This design was run with a modified .lib file in place of the original IHP SG13G2 PDK's. Gate delays, capacitances and power were changed (see the excerpt below), so these are not the results of the original IHP SG13G2. The PDK's .lef, .gds and wire RC files are unchanged.

`src/rtl/dac_sched.sv`:
```
`default_nettype none
// ============================================================================
// Module   : dac_sched
// Purpose  : Update scheduler / arbiter for the serial OCXO-trim DAC driver.
//            Captures target codes from the PLL loop filter and from a CPU
//            manual override, clamps and slew-limits the chosen code, and
//            changes dac_val only once the driver's per-second shift frame is
//            over, so a code never changes mid-shift.
// Ports    : clk, rst (sync, active-high)
//            tsc_1pps/tsc_1ppms  - second marker and millisecond tick strobe
//            cfg_ena/cfg_manual/cfg_tri/cfg_min/cfg_max - configuration
//            pll_req/pll_val/pll_ack - PLL target request and completion ack
//            cpu_req/cpu_val/cpu_ack - CPU target request and completion ack
//            dac_ena/dac_tri/dac_val - to the serial DAC driver
//            busy/slew_act/clamp_hit/drop_cnt - status
// Revision : 1.0 - initial release
// ============================================================================
module dac_sched #(
  parameter logic [15:0] MAX_STEP = 16'd256,
  parameter int          SHIFT_MS = 33,
  parameter logic [15:0] INIT_VAL = 16'h8000
) (
  input  logic        clk,
  input  logic        rst,
  input  logic        tsc_1pps,
  input  logic        tsc_1ppms,
  input  logic        cfg_ena,
  input  logic        cfg_manual,
  input  logic        cfg_tri,
  input  logic [15:0] cfg_min,
  input  logic [15:0] cfg_max,
  input  logic        pll_req,
  input  logic [15:0] pll_val,
  output logic        pll_ack,
  input  logic        cpu_req,
  input  logic [15:0] cpu_val,
  output logic        cpu_ack,
  output logic        dac_ena,
  output logic        dac_tri,
  output logic [15:0] dac_val,
  output logic        busy,
  output logic        slew_act,
  output logic        clamp_hit,
  output logic [7:0]  drop_cnt
);

  typedef enum logic [1:0] {
    ST_DISABLED = 2'd0,
    ST_IDLE     = 2'd1,
    ST_SHIFT    = 2'd2,
    ST_UPDATE   = 2'd3
  } state_t;

  localparam logic [15:0] C_SHIFT_MS = 16'(SHIFT_MS);

  state_t      state_q, state_d;
  logic [15:0] ms_cnt_q, ms_cnt_d;
  logic        pend_vld_q, pend_vld_d;
  logic        pend_src_q, pend_src_d;   // 1 = CPU, 0 = PLL
  logic [15:0] pend_val_q, pend_val_d;
  logic [15:0] dac_val_q, dac_val_d;
  logic        dac_ena_q, dac_ena_d;
  logic        dac_tri_q, dac_tri_d;
  logic        busy_q, busy_d;
  logic        slew_q, slew_d;
  logic        clamp_q, clamp_d;
  logic        pll_ack_q, pll_ack_d;
  logic        cpu_ack_q, cpu_ack_d;
  logic [7:0]  drop_q, drop_d;

  logic        strobe;
  logic [15:0] ms_inc;
  logic [15:0] upper_lim;
  logic [15:0] tgt;
  logic [16:0] diff;
  logic [16:0] mag;

  assign strobe = tsc_1pps & tsc_1ppms;
  assign ms_inc = ms_cnt_q + 16'd1;

  // Clamp: apply the upper limit first, then the lower one, so cfg_min wins
  // when the two limits are crossed.
  assign upper_lim = (pend_val_q > cfg_max) ? cfg_max : pend_val_q;
  assign tgt       = (upper_lim < cfg_min) ? cfg_min : upper_lim;

  // Both operands are 16-bit unsigned, so bit 16 of the 17-bit difference is
  // the sign of (tgt - dac_val).
  assign diff = {1'b0, tgt} - {1'b0, dac_val_q};
  assign mag  = diff[16] ? (17'd0 - diff) : diff;

  always_comb begin
    state_d    = state_q;
    ms_cnt_d   = ms_cnt_q;
    pend_vld_d = pend_vld_q;
    pend_src_d = pend_src_q;
    pend_val_d = pend_val_q;
    dac_val_d  = dac_val_q;
    slew_d     = slew_q;
    clamp_d    = clamp_q;
    drop_d     = drop_q;
    pll_ack_d  = 1'b0;
    cpu_ack_d  = 1'b0;
    dac_ena_d  = (state_q != ST_DISABLED);
    dac_tri_d  = cfg_tri;

    case (state_q)
      ST_DISABLED: begin
        pend_vld_d = 1'b0;
        if (cfg_ena) state_d = ST_IDLE;
      end
      ST_IDLE: begin
        if (strobe) begin
          state_d  = ST_SHIFT;
          ms_cnt_d = 16'd0;
        end
      end
      ST_SHIFT: begin
        if (strobe) begin
          ms_cnt_d = 16'd0;
        end else if (tsc_1ppms) begin
          ms_cnt_d = ms_inc;
          if (ms_inc == C_SHIFT_MS) state_d = pend_vld_q ? ST_UPDATE : ST_IDLE;
        end
      end
      default: begin // ST_UPDATE
        state_d = ST_IDLE;
        clamp_d = (tgt != pend_val_q);
        if (mag > {1'b0, MAX_STEP}) begin
          // Step-limited: pend_vld stays set so the next second continues.
          dac_val_d = diff[16] ? (dac_val_q - MAX_STEP) : (dac_val_q + MAX_STEP);
          slew_d    = 1'b1;
        end else begin
          dac_val_d  = tgt;
          slew_d     = 1'b0;
          pend_vld_d = 1'b0;
          cpu_ack_d  = pend_src_q;
          pll_ack_d  = ~pend_src_q;
        end
      end
    endcase

    // Request capture comes after the FSM so a capture in the UPDATE cycle
    // survives as the pending request for the next second.
    if (state_q != ST_DISABLED) begin
      if (cpu_req) begin
        pend_vld_d = 1'b1;
        pend_src_d = 1'b1;
        pend_val_d = cpu_val;
      end else if (pll_req && !cfg_manual) begin
        pend_vld_d = 1'b1;
        pend_src_d = 1'b0;
        pend_val_d = pll_val;
      end
      if (pll_req && (cpu_req || cfg_manual) && (drop_q != 8'hFF)) drop_d = drop_q + 8'd1;
    end

    if (!cfg_ena) begin
      state_d    = ST_DISABLED;
      pend_vld_d = 1'b0;
    end

    busy_d = (state_d == ST_SHIFT);
  end

  always_ff @(posedge clk) begin
    if (rst) begin
      state_q    <= ST_DISABLED;
      ms_cnt_q   <= 16'd0;
      pend_vld_q <= 1'b0;
      pend_src_q <= 1'b0;
      pend_val_q <= 16'd0;
      dac_val_q  <= INIT_VAL;
      dac_ena_q  <= 1'b0;
      dac_tri_q  <= 1'b1;
      busy_q     <= 1'b0;
      slew_q     <= 1'b0;
      clamp_q    <= 1'b0;
      pll_ack_q  <= 1'b0;
      cpu_ack_q  <= 1'b0;
      drop_q     <= 8'd0;
    end else begin
      state_q    <= state_d;
      ms_cnt_q   <= ms_cnt_d;
      pend_vld_q <= pend_vld_d;
      pend_src_q <= pend_src_d;
      pend_val_q <= pend_val_d;
      dac_val_q  <= dac_val_d;
      dac_ena_q  <= dac_ena_d;
      dac_tri_q  <= dac_tri_d;
      busy_q     <= busy_d;
      slew_q     <= slew_d;
      clamp_q    <= clamp_d;
      pll_ack_q  <= pll_ack_d;
      cpu_ack_q  <= cpu_ack_d;
      drop_q     <= drop_d;
    end
  end

  assign pll_ack   = pll_ack_q;
  assign cpu_ack   = cpu_ack_q;
  assign dac_ena   = dac_ena_q;
  assign dac_tri   = dac_tri_q;
  assign dac_val   = dac_val_q;
  assign busy      = busy_q;
  assign slew_act  = slew_q;
  assign clamp_hit = clamp_q;
  assign drop_cnt  = drop_q;

endmodule
`default_nettype wire
```
`config.mk`:
```
export PLATFORM = ihp-sg13g2
export DESIGN_NAME = dac_sched
export DESIGN_NICKNAME = d
export VERILOG_FILES = /design/src/rtl/dac_sched.sv
export SDC_FILE = /design/constraint.sdc
export NUM_CORES = 1
export LEC_CHECK = 0
export ABC_AREA = 1
export BUFFER_PORTS_ARGS = -buffer_cell sg13g2_buf_4
export CAP_MARGIN = 40
export CORE_ASPECT_RATIO = 0.6
export CORE_MARGIN = 20
export CORE_UTILIZATION = 50
export DETAILED_ROUTE_END_ITERATION = 12
export GPL_ROUTABILITY_DRIVEN = 0
export LIB_FILES = /design/modified/sg13g2_stdcell_typ_1p20V_25C.lib
export MAX_ROUTING_LAYER = Metal4
export PLACE_DENSITY = 0.82
export SYNTH_ARGS = -nofsm -noshare
export SYNTH_HDL_FRONTEND = slang
export SYNTH_SLANG_ARGS = --single-unit
```
`constraint.sdc`:
```
create_clock -name clk -period 10.6 [get_ports clk]
set_clock_uncertainty 0.15 [all_clocks]
set_input_delay 2.12 -clock clk [delete_from_list [all_inputs] [get_ports clk]]
set_output_delay 2.12 -clock clk [all_outputs]
set_load 0.01 [all_outputs]
```
`ihp-sg13g2_excerpts/config.mk`:
```
# Some lines of ihp-sg13g2/config.mk
# The design's config.mk overrides what is set with ?=.
export DONT_USE_CELLS += \
sg13g2_lgcp_1 \
sg13g2_sighold \
sg13g2_slgcp_1 \
sg13g2_dfrbp_2
export IO_PLACER_V ?= Metal2
export IO_PLACER_H ?= Metal3
export MIN_ROUTING_LAYER    ?= Metal2
export MAX_ROUTING_LAYER    ?= Metal5
```
`ihp-sg13g2_excerpts/tech.lef`:
```
# Some lines of ihp-sg13g2/lef/sg13g2_tech.lef
LAYER Metal2
  TYPE ROUTING ;
  DIRECTION VERTICAL ;
  PITCH 0.48 ;
  WIDTH 0.20 ;
END Metal2
LAYER Metal3
  TYPE ROUTING ;
  DIRECTION HORIZONTAL ;
  PITCH 0.42 ;
  WIDTH 0.20 ;
END Metal3
LAYER Metal4
  TYPE ROUTING ;
  DIRECTION VERTICAL ;
  PITCH 0.48 ;
  WIDTH 0.20 ;
END Metal4
LAYER Metal5
  TYPE ROUTING ;
  DIRECTION HORIZONTAL ;
  PITCH 0.42 ;
  WIDTH 0.20 ;
END Metal5
# Some lines of ihp-sg13g2/lef/sg13g2_stdcell.lef
SITE CoreSite
  CLASS CORE ;
  SIZE 0.48 BY 3.78 ;
END CoreSite
```
`ihp-sg13g2_excerpts/setRC.tcl`:
```
# Some lines of ihp-sg13g2/setRC.tcl
# Resistance in kohm and capacitance in pF, per um of wire. Final timing uses extracted values instead.
set_layer_rc -layer Metal2 -resistance 2.53519E-03 -capacitance 1.69121E-04
set_layer_rc -layer Metal3 -resistance 1.54329E-03 -capacitance 1.82832E-04
set_layer_rc -layer Metal4 -resistance 6.31424E-04 -capacitance 1.66454E-04
set_layer_rc -layer Metal5 -resistance 6.84051E-04 -capacitance 8.57431E-05
set_wire_rc -signal -resistance 2.07259E-03 -capacitance 1.73072E-04
set_wire_rc -clock -resistance 2.48603E-03 -capacitance 1.44812E-04
```
`ihp-sg13g2_excerpts/modified/cells.lib`:
```
/* Modified .lib (not the original IHP SG13G2 values) */
/* Excerpt of the modified library that the flow read. Cells: for some kinds of gate, the type with
   the most total area after synthesis of the first run. Some cells of the worst setup path after
   synthesis of the first run are included. Some of that path's arcs have their delay table, with
   only the index points near the path's slews and loads. Where several tables fit an arc's edges,
   the slowest sets its delay; tables that set no delay on this path are left out. Further tables
   are examples, with their first few index points only. Other cells, attributes and tables are
   omitted. */
/* /design/modified/sg13g2_stdcell_typ_1p20V_25C.lib (modified) */
library (sg13g2_stdcell_typ_1p20V_25C) {
  delay_model : table_lookup;
  capacitive_load_unit (1,pf);
  leakage_power_unit : "1pW";
  time_unit : "1ns";
  voltage_unit : "1V";
  input_threshold_pct_fall : 50;
  input_threshold_pct_rise : 50;
  nom_voltage : 1.2;
  output_threshold_pct_fall : 50;
  output_threshold_pct_rise : 50;
  slew_lower_threshold_pct_fall : 20;
  slew_lower_threshold_pct_rise : 20;
  slew_upper_threshold_pct_fall : 80;
  slew_upper_threshold_pct_rise : 80;
  power_lut_template (POWER_7x7ds1) {
    variable_1 : input_transition_time;
    variable_2 : total_output_net_capacitance;
  }
  lu_table_template (TIMING_DELAY_7x7ds1) {
    variable_1 : input_net_transition;
    variable_2 : total_output_net_capacitance;
  }
  power_lut_template (passive_POWER_7x1ds1) {
    variable_1 : input_transition_time;
  }
  cell (sg13g2_a21oi_1) {
    area : 9.072;
    cell_leakage_power : 164.847;
    pin (Y) {
      direction : "output";
      function : "!((A1*A2)+B1)";
    }
    pin (A1) {
      direction : "input";
      capacitance : 0.00277281;
    }
    pin (A2) {
      direction : "input";
      capacitance : 0.00280553;
    }
    pin (B1) {
      direction : "input";
      capacitance : 0.00264803;
    }
  }
  cell (sg13g2_a21oi_2) {
    area : 14.5152;
    pin (Y) {
      direction : "output";
      function : "!((A1*A2)+B1)";
      timing () {
        related_pin : "A2";
        timing_sense : negative_unate;
        timing_type : combinational;
        cell_rise (TIMING_DELAY_7x7ds1) {
          index_1 ("0.0186, 0.0966");
          index_2 ("0.001, 0.0468");
          values ( \
            "0.0846524, 0.3083", \
            "0.130391, 0.363301" \
          );
        }
      }
    }
    pin (A1) {
      direction : "input";
      capacitance : 0.005348;
    }
    pin (A2) {
      direction : "input";
      capacitance : 0.00559386;
    }
    pin (B1) {
      direction : "input";
      capacitance : 0.0051889;
    }
  }
  cell (sg13g2_and2_1) {
    area : 9.072;
    cell_leakage_power : 217.424;
    pin (X) {
      direction : "output";
      function : "(A*B)";
      timing () {
        related_pin : "A";
        timing_sense : positive_unate;
        timing_type : combinational;
        cell_rise (TIMING_DELAY_7x7ds1) {
          index_1 ("0.0186, 0.0966");
          index_2 ("0.001, 0.0234, 0.039");
          values ( \
            "0.0749162, 0.152643, 0.202027", \
            "0.111291, 0.190117, 0.239415" \
          );
        }
      }
    }
    pin (A) {
      direction : "input";
      capacitance : 0.00274596;
    }
    pin (B) {
      direction : "input";
      capacitance : 0.00273901;
    }
  }
  cell (sg13g2_buf_1) {
    area : 7.2576;
    cell_leakage_power : 201.88;
    pin (X) {
      direction : "output";
      function : "A";
    }
    pin (A) {
      direction : "input";
      capacitance : 0.00212759;
    }
  }
  cell (sg13g2_buf_8) {
    area : 23.5872;
    pin (X) {
      direction : "output";
      function : "A";
      timing () {
        related_pin : "A";
        timing_sense : positive_unate;
        timing_type : combinational;
        cell_rise (TIMING_DELAY_7x7ds1) {
          index_1 ("0.0186, 0.0966, 0.174");
          index_2 ("0.001, 0.1872");
          values ( \
            "0.0966558, 0.22267", \
            "0.162064, 0.290112", \
            "0.204617, 0.336063" \
          );
        }
      }
    }
    pin (A) {
      direction : "input";
      capacitance : 0.00805183;
    }
  }
  cell (sg13g2_dfrbpq_1) {
    area : 48.9888;
    cell_leakage_power : 1092.5;
    pin (Q) {
      direction : "output";
      function : "IQ";
      timing () {
        related_pin : "CLK";
        timing_sense : non_unate;
        timing_type : rising_edge;
        cell_rise (TIMING_DELAY_7x7ds1) {
          index_1 ("0.0186, 0.0966, 0.174");
          index_2 ("0.001, 0.0234, 0.039");
          values ( \
            "0.229779, 0.325687, 0.389362", \
            "0.285008, 0.381762, 0.445607", \
            "0.322741, 0.419318, 0.483146" \
          );
        }
      }
    }
    pin (CLK) {
      direction : "input";
      capacitance : 0.00265889;
      internal_power () {
        rise_power (passive_POWER_7x1ds1) {
          index_1 ("0.0186, 0.0966, 0.174");
          values ( \
            "0.0123724, 0.0119398, 0.0119693" \
          );
        }
      }
    }
    pin (D) {
      direction : "input";
      capacitance : 0.00136284;
    }
    pin (RESET_B) {
      direction : "input";
      capacitance : 0.00488319;
    }
    ff (IQ,IQN) {
      clear : "RESET_B'";
      clocked_on : "CLK";
      next_state : "D";
    }
  }
  cell (sg13g2_inv_1) {
    area : 5.4432;
    cell_leakage_power : 65.5233;
    pin (Y) {
      direction : "output";
      function : "!(A)";
    }
    pin (A) {
      direction : "input";
      capacitance : 0.00212191;
    }
  }
  cell (sg13g2_inv_2) {
    area : 7.2576;
    pin (Y) {
      direction : "output";
      function : "!(A)";
      timing () {
        related_pin : "A";
        timing_sense : negative_unate;
        timing_type : combinational;
        cell_fall (TIMING_DELAY_7x7ds1) {
          index_1 ("0.0966, 0.174");
          index_2 ("0.001, 0.0468");
          values ( \
            "0.0602239, 0.206358", \
            "0.0756135, 0.266094" \
          );
        }
      }
    }
    pin (A) {
      direction : "input";
      capacitance : 0.00419941;
    }
  }
  cell (sg13g2_nand2_1) {
    area : 7.2576;
    cell_leakage_power : 167.366;
    pin (Y) {
      direction : "output";
      function : "!(A*B)";
    }
    pin (A) {
      direction : "input";
      capacitance : 0.0024819;
    }
    pin (B) {
      direction : "input";
      capacitance : 0.00256118;
    }
  }
  cell (sg13g2_nand2_2) {
    area : 10.8864;
    pin (Y) {
      direction : "output";
      function : "!(A*B)";
      timing () {
        related_pin : "B";
        timing_sense : negative_unate;
        timing_type : combinational;
        cell_fall (TIMING_DELAY_7x7ds1) {
          index_1 ("0.0186, 0.0966, 0.174");
          index_2 ("0.001, 0.0468, 0.078");
          values ( \
            "0.065738, 0.261043, 0.391367", \
            "0.112417, 0.3335, 0.465228", \
            "0.138624, 0.395338, 0.533034" \
          );
        }
      }
    }
    pin (A) {
      direction : "input";
      capacitance : 0.00480879;
    }
    pin (B) {
      direction : "input";
      capacitance : 0.00491329;
    }
  }
  cell (sg13g2_nor2_1) {
    area : 7.2576;
    cell_leakage_power : 88.7281;
    pin (Y) {
      direction : "output";
      function : "!(A+B)";
      internal_power () {
        related_pin : "B";
        rise_power (POWER_7x7ds1) {
          index_1 ("0.0186, 0.0966");
          index_2 ("0.001, 0.0234");
          values ( \
            "0.00257644, 0.00305833", \
            "0.00248022, 0.00276618" \
          );
        }
      }
    }
    pin (A) {
      direction : "input";
      capacitance : 0.00234132;
    }
    pin (B) {
      direction : "input";
      capacitance : 0.00224768;
    }
  }
  cell (sg13g2_nor2_2) {
    area : 10.8864;
    pin (Y) {
      direction : "output";
      function : "!(A+B)";
      timing () {
        related_pin : "B";
        timing_sense : negative_unate;
        timing_type : combinational;
        cell_rise (TIMING_DELAY_7x7ds1) {
          index_1 ("0.174, 0.3294");
          index_2 ("0.001, 0.0234");
          values ( \
            "0.108756, 0.282823", \
            "0.134387, 0.358745" \
          );
        }
      }
    }
    pin (A) {
      direction : "input";
      capacitance : 0.00446856;
    }
    pin (B) {
      direction : "input";
      capacitance : 0.00431533;
    }
  }
  cell (sg13g2_o21ai_1) {
    area : 9.072;
    cell_leakage_power : 132.972;
    pin (Y) {
      direction : "output";
      function : "!((A1+A2)*B1)";
      timing () {
        related_pin : "B1";
        timing_sense : negative_unate;
        timing_type : combinational;
        when : "(!A1 * A2)";
        cell_rise (TIMING_DELAY_7x7ds1) {
          index_1 ("0.174, 0.3294, 0.6408");
          index_2 ("0.001, 0.0234");
          values ( \
            "0.0787655, 0.231147", \
            "0.101124, 0.304386", \
            "0.130759, 0.41361" \
          );
        }
      }
      internal_power () {
        related_pin : "B1";
        rise_power (POWER_7x7ds1) {
          index_1 ("0.0186, 0.0966, 0.174");
          index_2 ("0.001, 0.0234");
          values ( \
            "0.00163983, 0.00213711", \
            "0.00149133, 0.00190857", \
            "0.0016349, 0.0017685" \
          );
        }
      }
    }
    pin (A1) {
      direction : "input";
      capacitance : 0.0034727;
    }
    pin (A2) {
      direction : "input";
      capacitance : 0.00344082;
    }
    pin (B1) {
      direction : "input";
      capacitance : 0.00330592;
    }
  }
  cell (sg13g2_or4_1) {
    area : 14.5152;
    cell_leakage_power : 243.254;
    pin (X) {
      direction : "output";
      function : "(A+B+C+D)";
      timing () {
        related_pin : "A";
        timing_sense : positive_unate;
        timing_type : combinational;
        cell_rise (TIMING_DELAY_7x7ds1) {
          index_1 ("0.0186, 0.0966, 0.174");
          index_2 ("0.001, 0.0234, 0.039");
          values ( \
            "0.125643, 0.255175, 0.337359", \
            "0.205772, 0.335019, 0.417231", \
            "0.261142, 0.392687, 0.474599" \
          );
        }
      }
    }
    pin (A) {
      direction : "input";
      capacitance : 0.00261373;
    }
    pin (B) {
      direction : "input";
      capacitance : 0.00252212;
    }
    pin (C) {
      direction : "input";
      capacitance : 0.00248903;
    }
    pin (D) {
      direction : "input";
      capacitance : 0.00240611;
    }
  }
  cell (sg13g2_tiehi) {
    area : 7.2576;
    cell_leakage_power : 105.1;
    pin (L_HI) {
      direction : "output";
      function : "1";
    }
  }
  cell (sg13g2_xnor2_1) {
    area : 14.5152;
    cell_leakage_power : 348.633;
    pin (Y) {
      direction : "output";
      function : "!(A^B)";
      timing () {
        related_pin : "A";
        timing_sense : non_unate;
        timing_type : combinational;
        cell_rise (TIMING_DELAY_7x7ds1) {
          index_1 ("0.0186, 0.0966, 0.174");
          index_2 ("0.001, 0.0234, 0.039");
          values ( \
            "0.10716, 0.367238, 0.544404", \
            "0.161417, 0.430609, 0.608492", \
            "0.195123, 0.485343, 0.664763" \
          );
        }
      }
    }
    pin (A) {
      direction : "input";
      capacitance : 0.00466609;
    }
    pin (B) {
      direction : "input";
      capacitance : 0.0042233;
    }
  }
}
```
Results with the modified .lib:
* Word-level counts from Yosys, hierarchy flattened
Index checks and enable logic that the tools add are counted.
** Storage, ports and cells
- Register bits after elaboration :: 67
- Output and inout port bits :: 31
** Cells by class
- Add/sub/neg operators :: 6
- Order comparisons :: 3
- Eq/ne operators :: 8
- Multiplexer cells :: 26
- Bitwise operators :: 3
- Reduce and logical (&&, ||, !) cells :: 16
** Operators with widths (number)
- two-way mux 16 bit :: 9
- case mux 16 bit (2 select lines) :: 1
- > comparator 17 x 9 -> 1 bit (second input constant) :: 1
- two-way mux 17 bit :: 1
- subtractor 1 x 17 -> 17 bit (first input constant) :: 1
- subtractor 16 x 16 -> 17 bit :: 1
- adder 16 x 1 -> 16 bit (second input constant) :: 1
- adder 16 x 9 -> 16 bit (second input constant) :: 1
- equality test 16 x 6 -> 1 bit (second input constant) :: 1
- > comparator 16 bit :: 1
- < comparator 16 bit :: 1
- inequality test 16 bit :: 1
- subtractor 16 x 9 -> 16 bit (second input constant) :: 1
- two-way mux 2 bit :: 6
- adder 8 x 1 -> 8 bit (second input constant) :: 1
- inequality test 8 bit (second input constant) :: 1
- two-way mux 1 bit :: 7
- nonzero test 2 bit :: 3
- OR reduction 5 bit :: 1
- equality test 2 bit (second input constant) :: 2
- case mux 2 bit (2 select lines) :: 1
- AND reduction 2 bit :: 2
- OR reduction 2 bit :: 2
- logical AND 1 bit :: 3
- other kinds (11) :: 12

* Longest topological paths before layout
Gate-level depths: netlist of the first run.
- Depth after elaboration :: 13
- Gate-level depth with buffers :: 47

* Least setup slack after synthesis of the first run
OpenSTA, ideal clock, no wires.
- Kind :: in2reg
- Start point :: input port cfg_max[2]
- End point :: register dac_val_q[6], in the netlist dac_val[6]
- Setup time :: 0.197 ns
- Data arrival time :: 8.456 ns
- Required time :: 10.253 ns
- Slack :: 1.796 ns
- Stages :: 40
- Cell sequence :: inv_2 -> nor2_1 -> nor2_2 -> nand2_2 -> nor3_1 -> nand4_1 -> o21ai_1 -> buf_8 -> inv_16 -> buf_16 -> a21oi_2 -> inv_2 -> a21oi_1 -> a21oi_1 -> o21ai_1 -> a21oi_2 -> o21ai_1 -> nand2_2 -> [4 not listed] -> nand2_2 -> a21oi_2 -> o21ai_1 -> a21oi_2 -> nor3_2 -> o21ai_1 -> a21oi_2 -> o21ai_1 -> o21ai_1 -> nand2_2 -> buf_8 -> nand4_1 -> a221oi_1 -> nand2_2 -> nor2_2 -> nand2_2 -> buf_4 -> o21ai_1
** Between the ends
- Word-level cells in the longest chain between the ends :: 9
- Elaborated cells between the ends (all ways) :: 10
** RTL lines
- start: declaration :: RTL line 31 : input logic [15:0] cfg_max,
- > comparator 16 bit :: RTL line 83 : assign upper_lim = (pend_val_q > cfg_max) ? cfg_max : pend_val_q;
- two-way mux 16 bit * :: RTL line 83
- < comparator 16 bit :: RTL line 84 : assign tgt = (upper_lim < cfg_min) ? cfg_min : upper_lim;
- two-way mux 16 bit * :: RTL line 84
- subtractor 16 x 16 -> 17 bit :: RTL line 88 : assign diff = {1'b0, tgt} - {1'b0, dac_val_q};
- subtractor 1 x 17 -> 17 bit :: RTL line 89 : assign mag = diff[16] ? (17'd0 - diff) : diff;
- two-way mux 17 bit :: RTL line 89
- > comparator 17 x 9 -> 1 bit :: RTL line 128 : if (mag > {1'b0, MAX_STEP}) begin
- two-way mux 16 bit * :: RTL line 128
- end signal: assignment :: RTL line 187 : dac_val_q <= dac_val_d;
- end: declaration :: RTL line 61 : logic [15:0] dac_val_q, dac_val_d;
Every way passes the cells marked *; elsewhere a longest branch is shown, timed or not.
A chain may end at the register's enable or synchronous reset.

* Worst setup path in the final report of the first run
- Start point :: input port cfg_max[2]
- End point :: register dac_val_q[12], in the netlist dac_val[12]
Same word-level chain as after synthesis.

* Use of the excerpt's cells after synthesis of the first run
** Cells by type
- dfrbpq_1 :: number 67, total area 3282.2 sq um
- o21ai_1 :: number 107, total area 970.7 sq um
- nor2_1 :: number 126, total area 914.5 sq um
- a21oi_1 :: number 74, total area 671.3 sq um
- inv_1 :: number 100, total area 544.3 sq um
- nand2_1 :: number 74, total area 537.1 sq um
- xnor2_1 :: number 22, total area 319.3 sq um
- nor2_2 :: number 22, total area 239.5 sq um
- a21oi_2 :: number 15, total area 217.7 sq um
- and2_1 :: number 21, total area 190.5 sq um
- buf_1 :: number 20, total area 145.2 sq um
- buf_8 :: number 5, total area 117.9 sq um
- nand2_2 :: number 9, total area 98.0 sq um
- inv_2 :: number 13, total area 94.3 sq um
- or4_1 :: number 2, total area 29.0 sq um
- tiehi :: number 1, total area 7.3 sq um
- other types (19) :: number 135, total area 1548.6 sq um
- total :: number 813, total area 9927.5 sq um

* Cell delays on the worst setup path before layout of the first run
OpenSTA, ideal clock, no wires.
** Start of the path
- Kind :: in2reg
- Arrival at the input port :: 2.1200 ns
** Arc by arc
- inv_2 :: arc A to Y, edge in and out fall to rise, input slew 0.0000 ns, fanout 2, load capacitance 0.0067 pF, cell delay 0.0381 ns, arrival at the output 2.1581 ns
- nor2_1 :: arc B to Y, edge in and out rise to fall, input slew 0.0314 ns, fanout 1, load capacitance 0.0045 pF, cell delay 0.0598 ns, arrival at the output 2.2179 ns
- nor2_2 :: arc A to Y, edge in and out fall to rise, input slew 0.0758 ns, fanout 1, load capacitance 0.0051 pF, cell delay 0.1221 ns, arrival at the output 2.3400 ns
- nand2_2 :: arc B to Y, edge in and out rise to fall, input slew 0.0873 ns, fanout 2, load capacitance 0.0045 pF, cell delay 0.1236 ns, arrival at the output 2.4636 ns
- nor3_1 :: arc B to Y, edge in and out fall to rise, input slew 0.0760 ns, fanout 1, load capacitance 0.0025 pF, cell delay 0.1808 ns, arrival at the output 2.6444 ns
- nand4_1 :: arc A to Y, edge in and out rise to fall, input slew 0.1471 ns, fanout 1, load capacitance 0.0032 pF, cell delay 0.2247 ns, arrival at the output 2.8691 ns
- o21ai_1 :: arc B1 to Y, edge in and out fall to rise, input slew 0.1824 ns, fanout 1, load capacitance 0.0082 pF, cell delay 0.1297 ns, arrival at the output 2.9989 ns
- buf_8 :: arc A to X, edge in and out rise to rise, input slew 0.1553 ns, fanout 9, load capacitance 0.0693 pF, cell delay 0.2423 ns, arrival at the output 3.2412 ns
- inv_16 :: arc A to Y, edge in and out rise to fall, input slew 0.0906 ns, fanout 6, load capacitance 0.0320 pF, cell delay 0.0712 ns, arrival at the output 3.3124 ns
- buf_16 :: arc A to X, edge in and out fall to fall, input slew 0.0452 ns, fanout 10, load capacitance 0.0342 pF, cell delay 0.1413 ns, arrival at the output 3.4537 ns
- a21oi_2 :: arc A2 to Y, edge in and out fall to rise, input slew 0.0402 ns, fanout 2, load capacitance 0.0069 pF, cell delay 0.1267 ns, arrival at the output 3.5803 ns
- inv_2 :: arc A to Y, edge in and out rise to fall, input slew 0.1059 ns, fanout 2, load capacitance 0.0060 pF, cell delay 0.0788 ns, arrival at the output 3.6591 ns
- [16 not listed]
- a21oi_2 :: arc A1 to Y, edge in and out rise to fall, input slew 0.1517 ns, fanout 1, load capacitance 0.0032 pF, cell delay 0.1361 ns, arrival at the output 6.1468 ns
- o21ai_1 :: arc A2 to Y, edge in and out fall to rise, input slew 0.0872 ns, fanout 3, load capacitance 0.0116 pF, cell delay 0.2036 ns, arrival at the output 6.3505 ns
- o21ai_1 :: arc A2 to Y, edge in and out rise to fall, input slew 0.1948 ns, fanout 4, load capacitance 0.0127 pF, cell delay 0.1804 ns, arrival at the output 6.5309 ns
- nand2_2 :: arc A to Y, edge in and out fall to rise, input slew 0.1612 ns, fanout 1, load capacitance 0.0082 pF, cell delay 0.1251 ns, arrival at the output 6.6560 ns
- buf_8 :: arc A to X, edge in and out rise to rise, input slew 0.1179 ns, fanout 10, load capacitance 0.0270 pF, cell delay 0.1918 ns, arrival at the output 6.8478 ns
- nand4_1 :: arc C to Y, edge in and out rise to fall, input slew 0.0543 ns, fanout 1, load capacitance 0.0027 pF, cell delay 0.2050 ns, arrival at the output 7.0528 ns
- a221oi_1 :: arc B1 to Y, edge in and out fall to rise, input slew 0.1720 ns, fanout 1, load capacitance 0.0049 pF, cell delay 0.2947 ns, arrival at the output 7.3475 ns
- nand2_2 :: arc A to Y, edge in and out rise to fall, input slew 0.2208 ns, fanout 8, load capacitance 0.0242 pF, cell delay 0.2841 ns, arrival at the output 7.6317 ns
- nor2_2 :: arc B to Y, edge in and out fall to rise, input slew 0.2237 ns, fanout 6, load capacitance 0.0200 pF, cell delay 0.2781 ns, arrival at the output 7.9097 ns
- nand2_2 :: arc A to Y, edge in and out rise to fall, input slew 0.2342 ns, fanout 4, load capacitance 0.0110 pF, cell delay 0.1993 ns, arrival at the output 8.1090 ns
- buf_4 :: arc A to X, edge in and out fall to fall, input slew 0.1533 ns, fanout 10, load capacitance 0.0325 pF, cell delay 0.2433 ns, arrival at the output 8.3523 ns
- o21ai_1 :: arc A2 to Y, edge in and out fall to rise, input slew 0.0757 ns, fanout 1, load capacitance 0.0014 pF, cell delay 0.1040 ns, arrival at the output 8.4563 ns
** End of the path
- Data arrival time :: 8.4563 ns
- Required time :: 10.2525 ns
- Slack :: 1.7962 ns

Results with the modified .lib:
==> results.toml, run 1 <==
[die]
fp.dieArea_sq_um = 33100
ios = 104
initial_core_util_pct = 51.7
std_cell_rows = 28
die_h_microns = 149
core-area_sq_um = 19200
die_w_microns = 222
tap_cells = 0

[synthesis]
syn_avg_cell_area_sq_um = 12.2
synth_mux_area_share_pct = 0
ys_ff_latch = 67
yosysWarnings = 1
syn_area_sq_um = 9930
synth_compound_area_share_pct = 21.7
ys_top_cells_by_area = "dfrbpq_1, o21ai_1, nor2_1, a21oi_1, inv_1"
synthDistinctLibCells = 35
synth-xor-area-share_pct = 4.39
synth_comb_area_leader = "simple AND/OR/NAND/NOR gates"
ys.flop_type = "dfrbpq_1"
ys_seq_area_share_pct = 33.1
synth_top_cell_by_area = "dfrbpq_1"
synth_cells = 813
synthSimpleGateAreaFrac_pct = 29.4
yosys.area.top_type_share_pct = 33.1

[setup_path]
crit_path_frequent_cell = "o21ai_1"
path_class = "primary input to register"
max_stage_delay_ns = 0.41
crit_fanout = 8
cp-end-kind = "register"
crit_arrival_ns = 10.29
crit_slowest_cell = "nand2_2"
cp-start-kind = "primary input"
worstPathRequired_ns = 10.77

[clock_network]
cts-root-buf = "buf_8"
cts_buffer_depth = 2
cts_tree = "done"
path_clk_slew_ns = 0.06
ctsHoldBuffers = 0
clk_latency_ns = 0.54
htree_levels = 4
cts_buffers = 17
cts_num_sinks = 67

[place]
dpl_cell_area_sq_um = 11800
portBuffers = 103
dpl.hpwl_mm = 19.2
pre_cts_slack_ns = -0.226

[sta]
fin_crit_sh_pct = 95.5
finalWorstSetupSlack_ns = 0.477
final_max_slew_viol_count = 0
drv_fanout = 1
fin_crit_ns = 10.12
finalHoldViolCount = 0
tightest_slew_ns = 0.456
report.final.setup_viol = 0
slew_headroom_pct = 81.8
max_freq_ghz = 0.0988
worst_hold_slack_ns = 0.283

[global_routing]
grt-ovfl-total = 0
grt_pass1_wl_mm = 35.7
grt_max_degree = 17
antenna_found_initial = 0
grt_pass1_vias = 5932
grt_use_total_pct = 13.0

[status]
violations = "max-fanout violations"
status = "finished with violations"

[power_and_ir_drop]
powerDensity_nw_per_um2 = 64.9
ir_worst_vdd_uv = 2460
power_leakage_nw = 847

[flow_run]
maxCapViolations = 0

[final_layout]
drive_gt1_share_pct = 20.2
regArea_sq_um = 3280
syn2layout_area_growth_pct = 28.6
multiInputGateArea_sq_um = 5510
fin_nets = 1093
fin_area_sq_um = 12800
antenna_cells = 0
fillers = 1028

[route]
vias_per_cell = 5.50
dr.pass1.iters = 5
drt-metal2-wl_mm = 10.3
drt_wl_total_mm = 23.2
vias = 5666
drt_iter0_markers = 298
drc = 0
wl_per_cell_microns = 22.5
wl_metal4_microns = 499
drtAntennaViolNets = 0
dr_wl_metal3_mm = 12.4

[worst_hold_path]
hp-class = "register to register"
-- layer usage --
layer   up-vias  global-route usage, %  share of wire (%)
Metal5        -                      -                  0
Metal2     2509                   19.0                 44
Metal1     3046                      -                  -
Metal3      111                   18.4                 53
Metal4        0                      0                2.1
-- final cells by class --
cell class / count / share of cell area (%)
multi-input combinational: 597 / 43.2
inverter: 120 / 5.97
tie: 67 / 3.81
timing repair buffer: 150 / 14.6
sequential: 67 / 25.7
clock buffer: 30 / 6.79
-- synth_stat cells, drive strengths merged (2+ instances only) --
cell type and n:
nor2 148, a22oi 23, a221oi 3, or2 3, o21ai 107, and2 21, buf 28, or4 2
dfrbpq 67, a21oi 89, nand3 4, nand2b 8, inv 120, and3 8, nor3 18, xnor2 22
nor4 5, xor2 8, nand2 83, nor2b 35, nand4 8
-- metrics by stage --
stage / TNS, ns / utilization (%) / instances / total power, mW
2_1_floorplan: 0 / - / 879 / 0.476
3_3_place_gp: 0 / 61.6 / 994 / 0.508
3_5_place_dp: -2.24 / 61.6 / 994 / 0.510
4_1_cts: 0 / 66.1 / 1024 / 0.831
5_1_grt: -0.0670 / 66.5 / 1031 / 0.855
6_report: 0 / 66.5 / 1031 / 0.829
-- sequential cells by signal, summed over array words and instances (netlist names), 2 cells and up --
name / flops
state_q: 2
ms_cnt_q: 16
pend_val_q: 16
dac_val: 16
drop_cnt: 8
-- report_power, final --
part / total, mW / internal, mW / switching (mW)
clock: 0.321 / 0.229 / 0.0909
combinational: 0.118 / 0.0497 / 0.0676
sequential: 0.391 / 0.387 / 0.00432
-- timing repair --
item / CTS / global route
gates resized for setup: 0 / 1
setup buffers: 0 / 8
setup endpoints to repair: 0 / 20
-- cell families (layout without fill, tap and decap cells) --
kind of cell / count (synthesis) / in the layout
AO/OA/AOI/OAI: 222 / 222
XOR/XNOR: 30 / 30
buffers and inverters: 148 / 300
flip-flops: 67 / 67
other: 1 / 67
AND/OR/NAND/NOR: 345 / 345
-- path summary, 6_finish.rpt --
path                               startpoint           to  slack [ns]  cells past startpoint
worst max-delay path               cfg_max[2]  dac_val[12]        0.48                     43
worst min-delay path               pend_src_q      pll_ack        0.28                      1
worst max register to register  pend_val_q[3]  dac_val[12]        1.72                     41
worst min register to register     pend_src_q      pll_ack        0.28                      1
-- layout by cell type, fill, tap and decap left out, types with 2 or more instances in the layout --
cell        n
nand2_1    73
xnor2_1    22
nor3_2      2
or2_1       3
or4_1       2
buf_8       2
nor3_1     16
tiehi      67
nand2b_1    8
buf_4     103
nor2_1    126
inv_1     100
and3_1      8
buf_1      42
buf_16     16
nor2_2     22
o21ai_1   107
nand2_2    10
xor2_1      8
nor4_1      4
dfrbpq_1   67
nand3_1     4
inv_16      2
inv_2      13
buf_2      17
and2_1     21
inv_4       5
nor2b_1    35
a21oi_2    15
a221oi_1    3
nand4_1     8
a22oi_1    23
a21oi_1    74
-- critical path: cells and delay by family --
family | cells | cell delay [ns]
compound gates | 17 | 3.04
simple gates | 17 | 3.28
buf+inv | 9 | 1.85
(Power assumes the default switching activity.)
==> run 2: changes to the inputs <==
ABC_AREA = not set   (was 1)
CAP_MARGIN = 20   (was 40)
PLACE_DENSITY = 0.81   (was 0.82)
Results with the modified .lib:
==> results.toml, run 2 <==
[status]
status = "finished with violations"
violations = "max-fanout violations"

[setup_path]
cp-start-kind = "primary input"
path_delay_family = "simple AND/OR/NAND/NOR gates"
crit_fanout = 7
cp-end-kind = "register"
crit_slowest_cell = "or4_1"
path_buf_inv = 5
path_class = "primary input to register"
max_stage_delay_ns = 0.53
worstRegToRegCells = 25
cp-startpoint = "cfg_max[10]"
crit_arrival_ns = 10.42
worstPathRequired_ns = 10.77
worstReg2RegStart = "pend_val_q[8]"
worst-r2r-setup-slack_ns = 1.52
r2r-end = "dac_val[10]"

[final_layout]
most-common-layout-cells = "nor2_1, buf_4, a21oi_1, nand2_1, o21ai_1"
syn2layout_area_growth_pct = 19.6
fin_area_sq_um = 14600
drive_gt1_share_pct = 13.7
fin_nets = 1202
antenna_cells = 0

[die]
ios = 104
fp.dieArea_sq_um = 39000
core-area_sq_um = 23600
initial_core_util_pct = 51.8
tap_cells = 0
std_cell_rows = 31
die_w_microns = 242
die_h_microns = 161

[clock_network]
cts_tree = "done"
cts_buffers = 17
cts-root-buf = "buf_8"
path_clk_slew_ns = 0.06
htree_levels = 4
ctsHoldBuffers = 0
cts_num_sinks = 67
cts_buffer_depth = 2
clk_latency_ns = 0.55

[place]
dpl_cell_area_sq_um = 13700
portBuffers = 103
dpl.hpwl_mm = 24.4
pre_cts_slack_ns = -0.306

[sta]
slew_headroom_pct = 75.0
drv_fanout = 1
fin_crit_ns = 10.25
finalHoldViolCount = 0
report.final.setup_viol = 0
worst_hold_slack_ns = 0.268
finalWorstSetupSlack_ns = 0.348
fin_crit_sh_pct = 96.7
tightest_slew_ns = 0.626
final_max_slew_viol_count = 0
max_freq_ghz = 0.0975

[synthesis]
syn_area_sq_um = 12200
yosysWarnings = 1
yosys.area.top_type_share_pct = 26.8
synthDistinctLibCells = 37
ys_top_cells_by_area = "dfrbpq_1, a21oi_1, nor2_1, mux2_1, o21ai_1"
synth_top_cell_by_area = "dfrbpq_1"
ys_ff_latch = 67
yosys-top-cells-count = "nor2_1, a21oi_1, nand2_1, o21ai_1, dfrbpq_1"
ys_seq_area_share_pct = 26.8
synth_cells = 963
ys.flop_type = "dfrbpq_1"
post-synth-top-count-cell = "nor2_1"
syn_avg_cell_area_sq_um = 12.7

[power_and_ir_drop]
pwr-share-clk_pct = 37.7
ir_worst_vdd_uv = 1750
power.share.switching_pct = 20.7
comb_power_share_pct = 16.5
power_frac_seq_pct = 45.8
powerDensity_nw_per_um2 = 58.6
p_int_mw = 0.680
power_leakage_nw = 1150
finalPower_mw = 0.859
switching_power_mw = 0.177

[global_routing]
grt-ovfl-total = 0
grt_use_total_pct = 14.1
antenna_found_initial = 0
grt_max_degree = 17
grt_pass1_vias = 7127
grt_pass1_wl_mm = 46.3

[route]
drc = 0
drt_wl_total_mm = 30.4
drtAntennaViolNets = 0
vias = 7089
drt_iter0_markers = 479
wl_per_cell_microns = 26.7
vias_per_cell = 6.22
dr.pass1.iters = 4

[worst_hold_path]
hp-class = "register to register"
hold_start = "pend_src_q"
hold_depth = 1
min_to = "pll_ack"

[flow_run]
maxCapViolations = 0
[run 2: worst max-delay path by stage]
stage / to / depth (start not counted) / slack, ns
2_1_floorplan: dac_val[1] / 29 / 1.19
3_3_place_gp: dac_val[10] / 26 / 0.15
3_5_place_dp: dac_val[10] / 26 / -0.31
4_1_cts: dac_val[10] / 26 / 0.24
5_1_grt: dac_val[0] / 26 / -0.08
6_report: dac_val[10] / 26 / 0.35
[run 2: area by class of cell]
| type | count | area (sq um) |
|---|---|---|
| inverters | 51 | 278 |
| repair buffers | 171 | 1990 |
| flip-flops and latches | 67 | 3280 |
| clock buffers | 30 | 867 |
| tie cells | 67 | 486 |
| multi-input cells | 754 | 7740 |
| fillers | 1286 | 8980 |
[run 2: metal layers]
metal | track usage, % | vias to the layer above | routed length [microns]
Metal2 | 21.8 | 3293 | 14000
Metal5 | - | - | 0
Metal4 | 0.0562 | 0 | 783
Metal1 | - | 3628 | -
Metal3 | 18.9 | 168 | 15600
[run 2: cell families after synthesis]
kind of cell	Yosys count	share of synthesized area, %
muxes	41	6.14
DFF	67	26.8
AOI/OAI and AO/OA	231	19.1
and+or+nand+nor	426	31.2
xor gates and xnor gates	56	6.64
buffers and inverters	141	10.0
other	1	0.0593
[run 2: timing repair]
action,4_1_cts,5_1_grt
gates resized for setup,0,3
setup endpoints to repair,0,19
setup buffers,0,4
[run 2: power groups by stage]
stage | Sequential (mW) | Clock [mW] | Combinational (mW)
floorplan | 0.395 | 0 | 0.105
global placement | 0.399 | 0 | 0.131
detailed placement | 0.400 | 0 | 0.135
CTS | 0.393 | 0.328 | 0.137
global route | 0.393 | 0.340 | 0.153
finish | 0.393 | 0.324 | 0.142
[run 2: worst register-to-register path: stages (launching register included)]
cell,delay [ns]
dfrbpq_1,0.47
xor2_1,0.29
nor4_2,0.43
nand3_1,0.36
buf_1,0.27
and3_1,0.12
a221oi_1,0.39
nand3_1,0.46
nand2_1,0.28
nand4_1,0.31
and4_1,0.19
or4_1,0.53
buf_1,0.36
nand4_1,0.19
nand4_1,0.28
a221oi_1,0.49
nand2_2,0.34
a221oi_1,0.44
or3_1,0.36
nand4_1,0.28
or4_1,0.47
a221oi_1,0.33
buf_1,0.34
buf_1,0.31
a22oi_1,0.17
a21oi_1,0.23
[run 2: per-stage QoR]
| step | util (%) | std cells | setup TNS, ns |
|---|---|---|---|
| 2_1_floorplan | - | 1029 | 0 |
| 3_3_place_gp | 58.1 | 1106 | 0 |
| 3_5_place_dp | 58.1 | 1106 | -2.08 |
| 4_1_cts | 61.8 | 1136 | 0 |
| 5_1_grt | 62.0 | 1140 | -0.211 |
| 6_report | 62.0 | 1140 | 0 |
==> run 3: changes to the inputs <==
ABC_AREA = 1   (was not set)
PLACE_DENSITY = 0.82   (was 0.81)
SKIP_LAST_GASP = 1   (was not set)
clock period = 11.6 ns   (was 10.6 ns; I/O delays follow)
Results with the modified .lib:
==> results.toml, run 3 (synthesis gave the netlist of run 1 again) <==
[status]
status = "finished with violations"
violations = "max-fanout violations"

[route]
wl_per_cell_microns = 22.5
vias = 5605
wl_metal4_microns = 572
drt_iter0_markers = 218
drt_wl_total_mm = 22.9
drt-metal2-wl_mm = 10.4
dr.pass1.iters = 5
vias_per_cell = 5.49
drtAntennaViolNets = 0
dr_wl_metal3_mm = 12.0
drc = 0

[sta]
final_max_slew_viol_count = 0
worst_hold_slack_ns = 0.344
tightest_slew_ns = 0.516
drv_fanout = 1
fin_crit_sh_pct = 91.2
max_freq_ghz = 0.0946
rsz0062_at_grt = "no"
slew_headroom_pct = 79.4
finalHoldViolCount = 0
fin_crit_ns = 10.58
report.final.setup_viol = 0
fin_setup_tns_ns = 0

[die]
ios = 104
die_h_microns = 149
fp.dieArea_sq_um = 33100
die_w_microns = 222
core-area_sq_um = 19200
initial_core_util_pct = 51.7
tap_cells = 0
std_cell_rows = 28

[final_layout]
drive_gt1_share_pct = 19.9
fin_util_pct = 66.0
most-common-layout-cells = "nor2_1, o21ai_1, buf_4, inv_1"
syn2layout_area_growth_pct = 27.6
antenna_cells = 0
fin_cells = 1021
layout_commonest_cell = "nor2_1"
fin_nets = 1083

[setup_path]
crit_fanout = 8
path_class = "primary input to register"
crit_path_frequent_cell = "o21ai_1"
cp-end-kind = "register"
max_stage_delay_ns = 0.59
crit_arrival_ns = 10.74
cp-startpoint = "cfg_max[11]"
crit_slowest_cell = "nand2_2"
worstReg2RegStart = "pend_val_q[1]"
cp-start-kind = "primary input"
worstPathRequired_ns = 11.77

[clock_network]
ctsHoldBuffers = 0
cts_buffer_depth = 2
cts-root-buf = "buf_8"
cts_setup_buffers = 0
clk_latency_ns = 0.54
htree_levels = 4
ctsResizeCount = 0
cts_tree = "done"
path_clk_slew_ns = 0.05
cts_num_sinks = 67
cts_buffers = 17

[place]
portBuffers = 103
dpl.hpwl_mm = 19.0
place_inst = 989

[global_routing]
grt_max_degree = 17
grt-ovfl-total = 0
antenna_found_initial = 0
grt_pass1_wl_mm = 35.5
grt_use_total_pct = 12.8
grt_pass1_vias = 5795

[flow_run]
maxCapViolations = 0

[power_and_ir_drop]
ir_worst_vdd_uv = 1380
powerDensity_nw_per_um2 = 59.6
power_leakage_nw = 848

[worst_hold_path]
hp-class = "register to register"
hold_start = "pend_vld_q"
[run 3: cell types whose count changed in the layout (fill, tap and decap cells not counted), sizes merged, moves of 13 or more]
| cell | change |
|---|---|
| a21o | -16 |
| a221oi | -18 |
| buf | -31 |
| inv | +69 |
| mux2 | -41 |
| nand2b | -22 |
| nand3 | -34 |
| nand4 | -13 |
| nor2 | +43 |
| nor2b | -15 |
| o21ai | +33 |
| xnor2 | -18 |
[run 3: final cells by class]
type                            instances  area [sq um]
Inverter                              120           762
Clock buffer                           30           867
Tie cell                               67           486
Multi-Input combinational cell        597          5510
Sequential cell                        67          3280
Fill cell                            1031          6530
Timing Repair Buffer                  140          1770
[run 3: worst max-delay path: cells and delay by family]
family,cells,cell delay (ns)
buf+inv,9,1.86
simple gates,17,4.14
compound gates,13,2.43
[run 3: report_power, final]
group / switching (mW) / internal, mW
combinational: 0.0598 / 0.0446
clock: 0.0826 / 0.209
sequential: 0.00427 / 0.354
[run 3: path summary, 6_finish.rpt]
check / to / slack, ns / cells past startpoint
worst max-delay path: dac_val[5] / 1.02 / 39
worst min-delay path: pend_vld_q / 0.34 / 2
worst max register to register: dac_val[5] / 2.44 / 37
worst min register to register: pend_vld_q / 0.34 / 2
[run 3: metrics by stage]
stage	area (sq um)	setup WS [ns]	power (mW)
floorplan	10400	2.60	0.435
CTS	12700	0.728	0.756
global route	12700	0.233	0.778
finish	12700	1.02	0.755
global placement	11800	0.645	0.464
detailed placement	11800	0.308	0.465
[run 3: layer usage]
layer	up-vias	share of wire, %	track usage [%]
Metal3	130	52	17.9
Metal5	-	0	-
Metal2	2449	45	19.1
Metal4	0	2.5	0
Metal1	3026	-	-
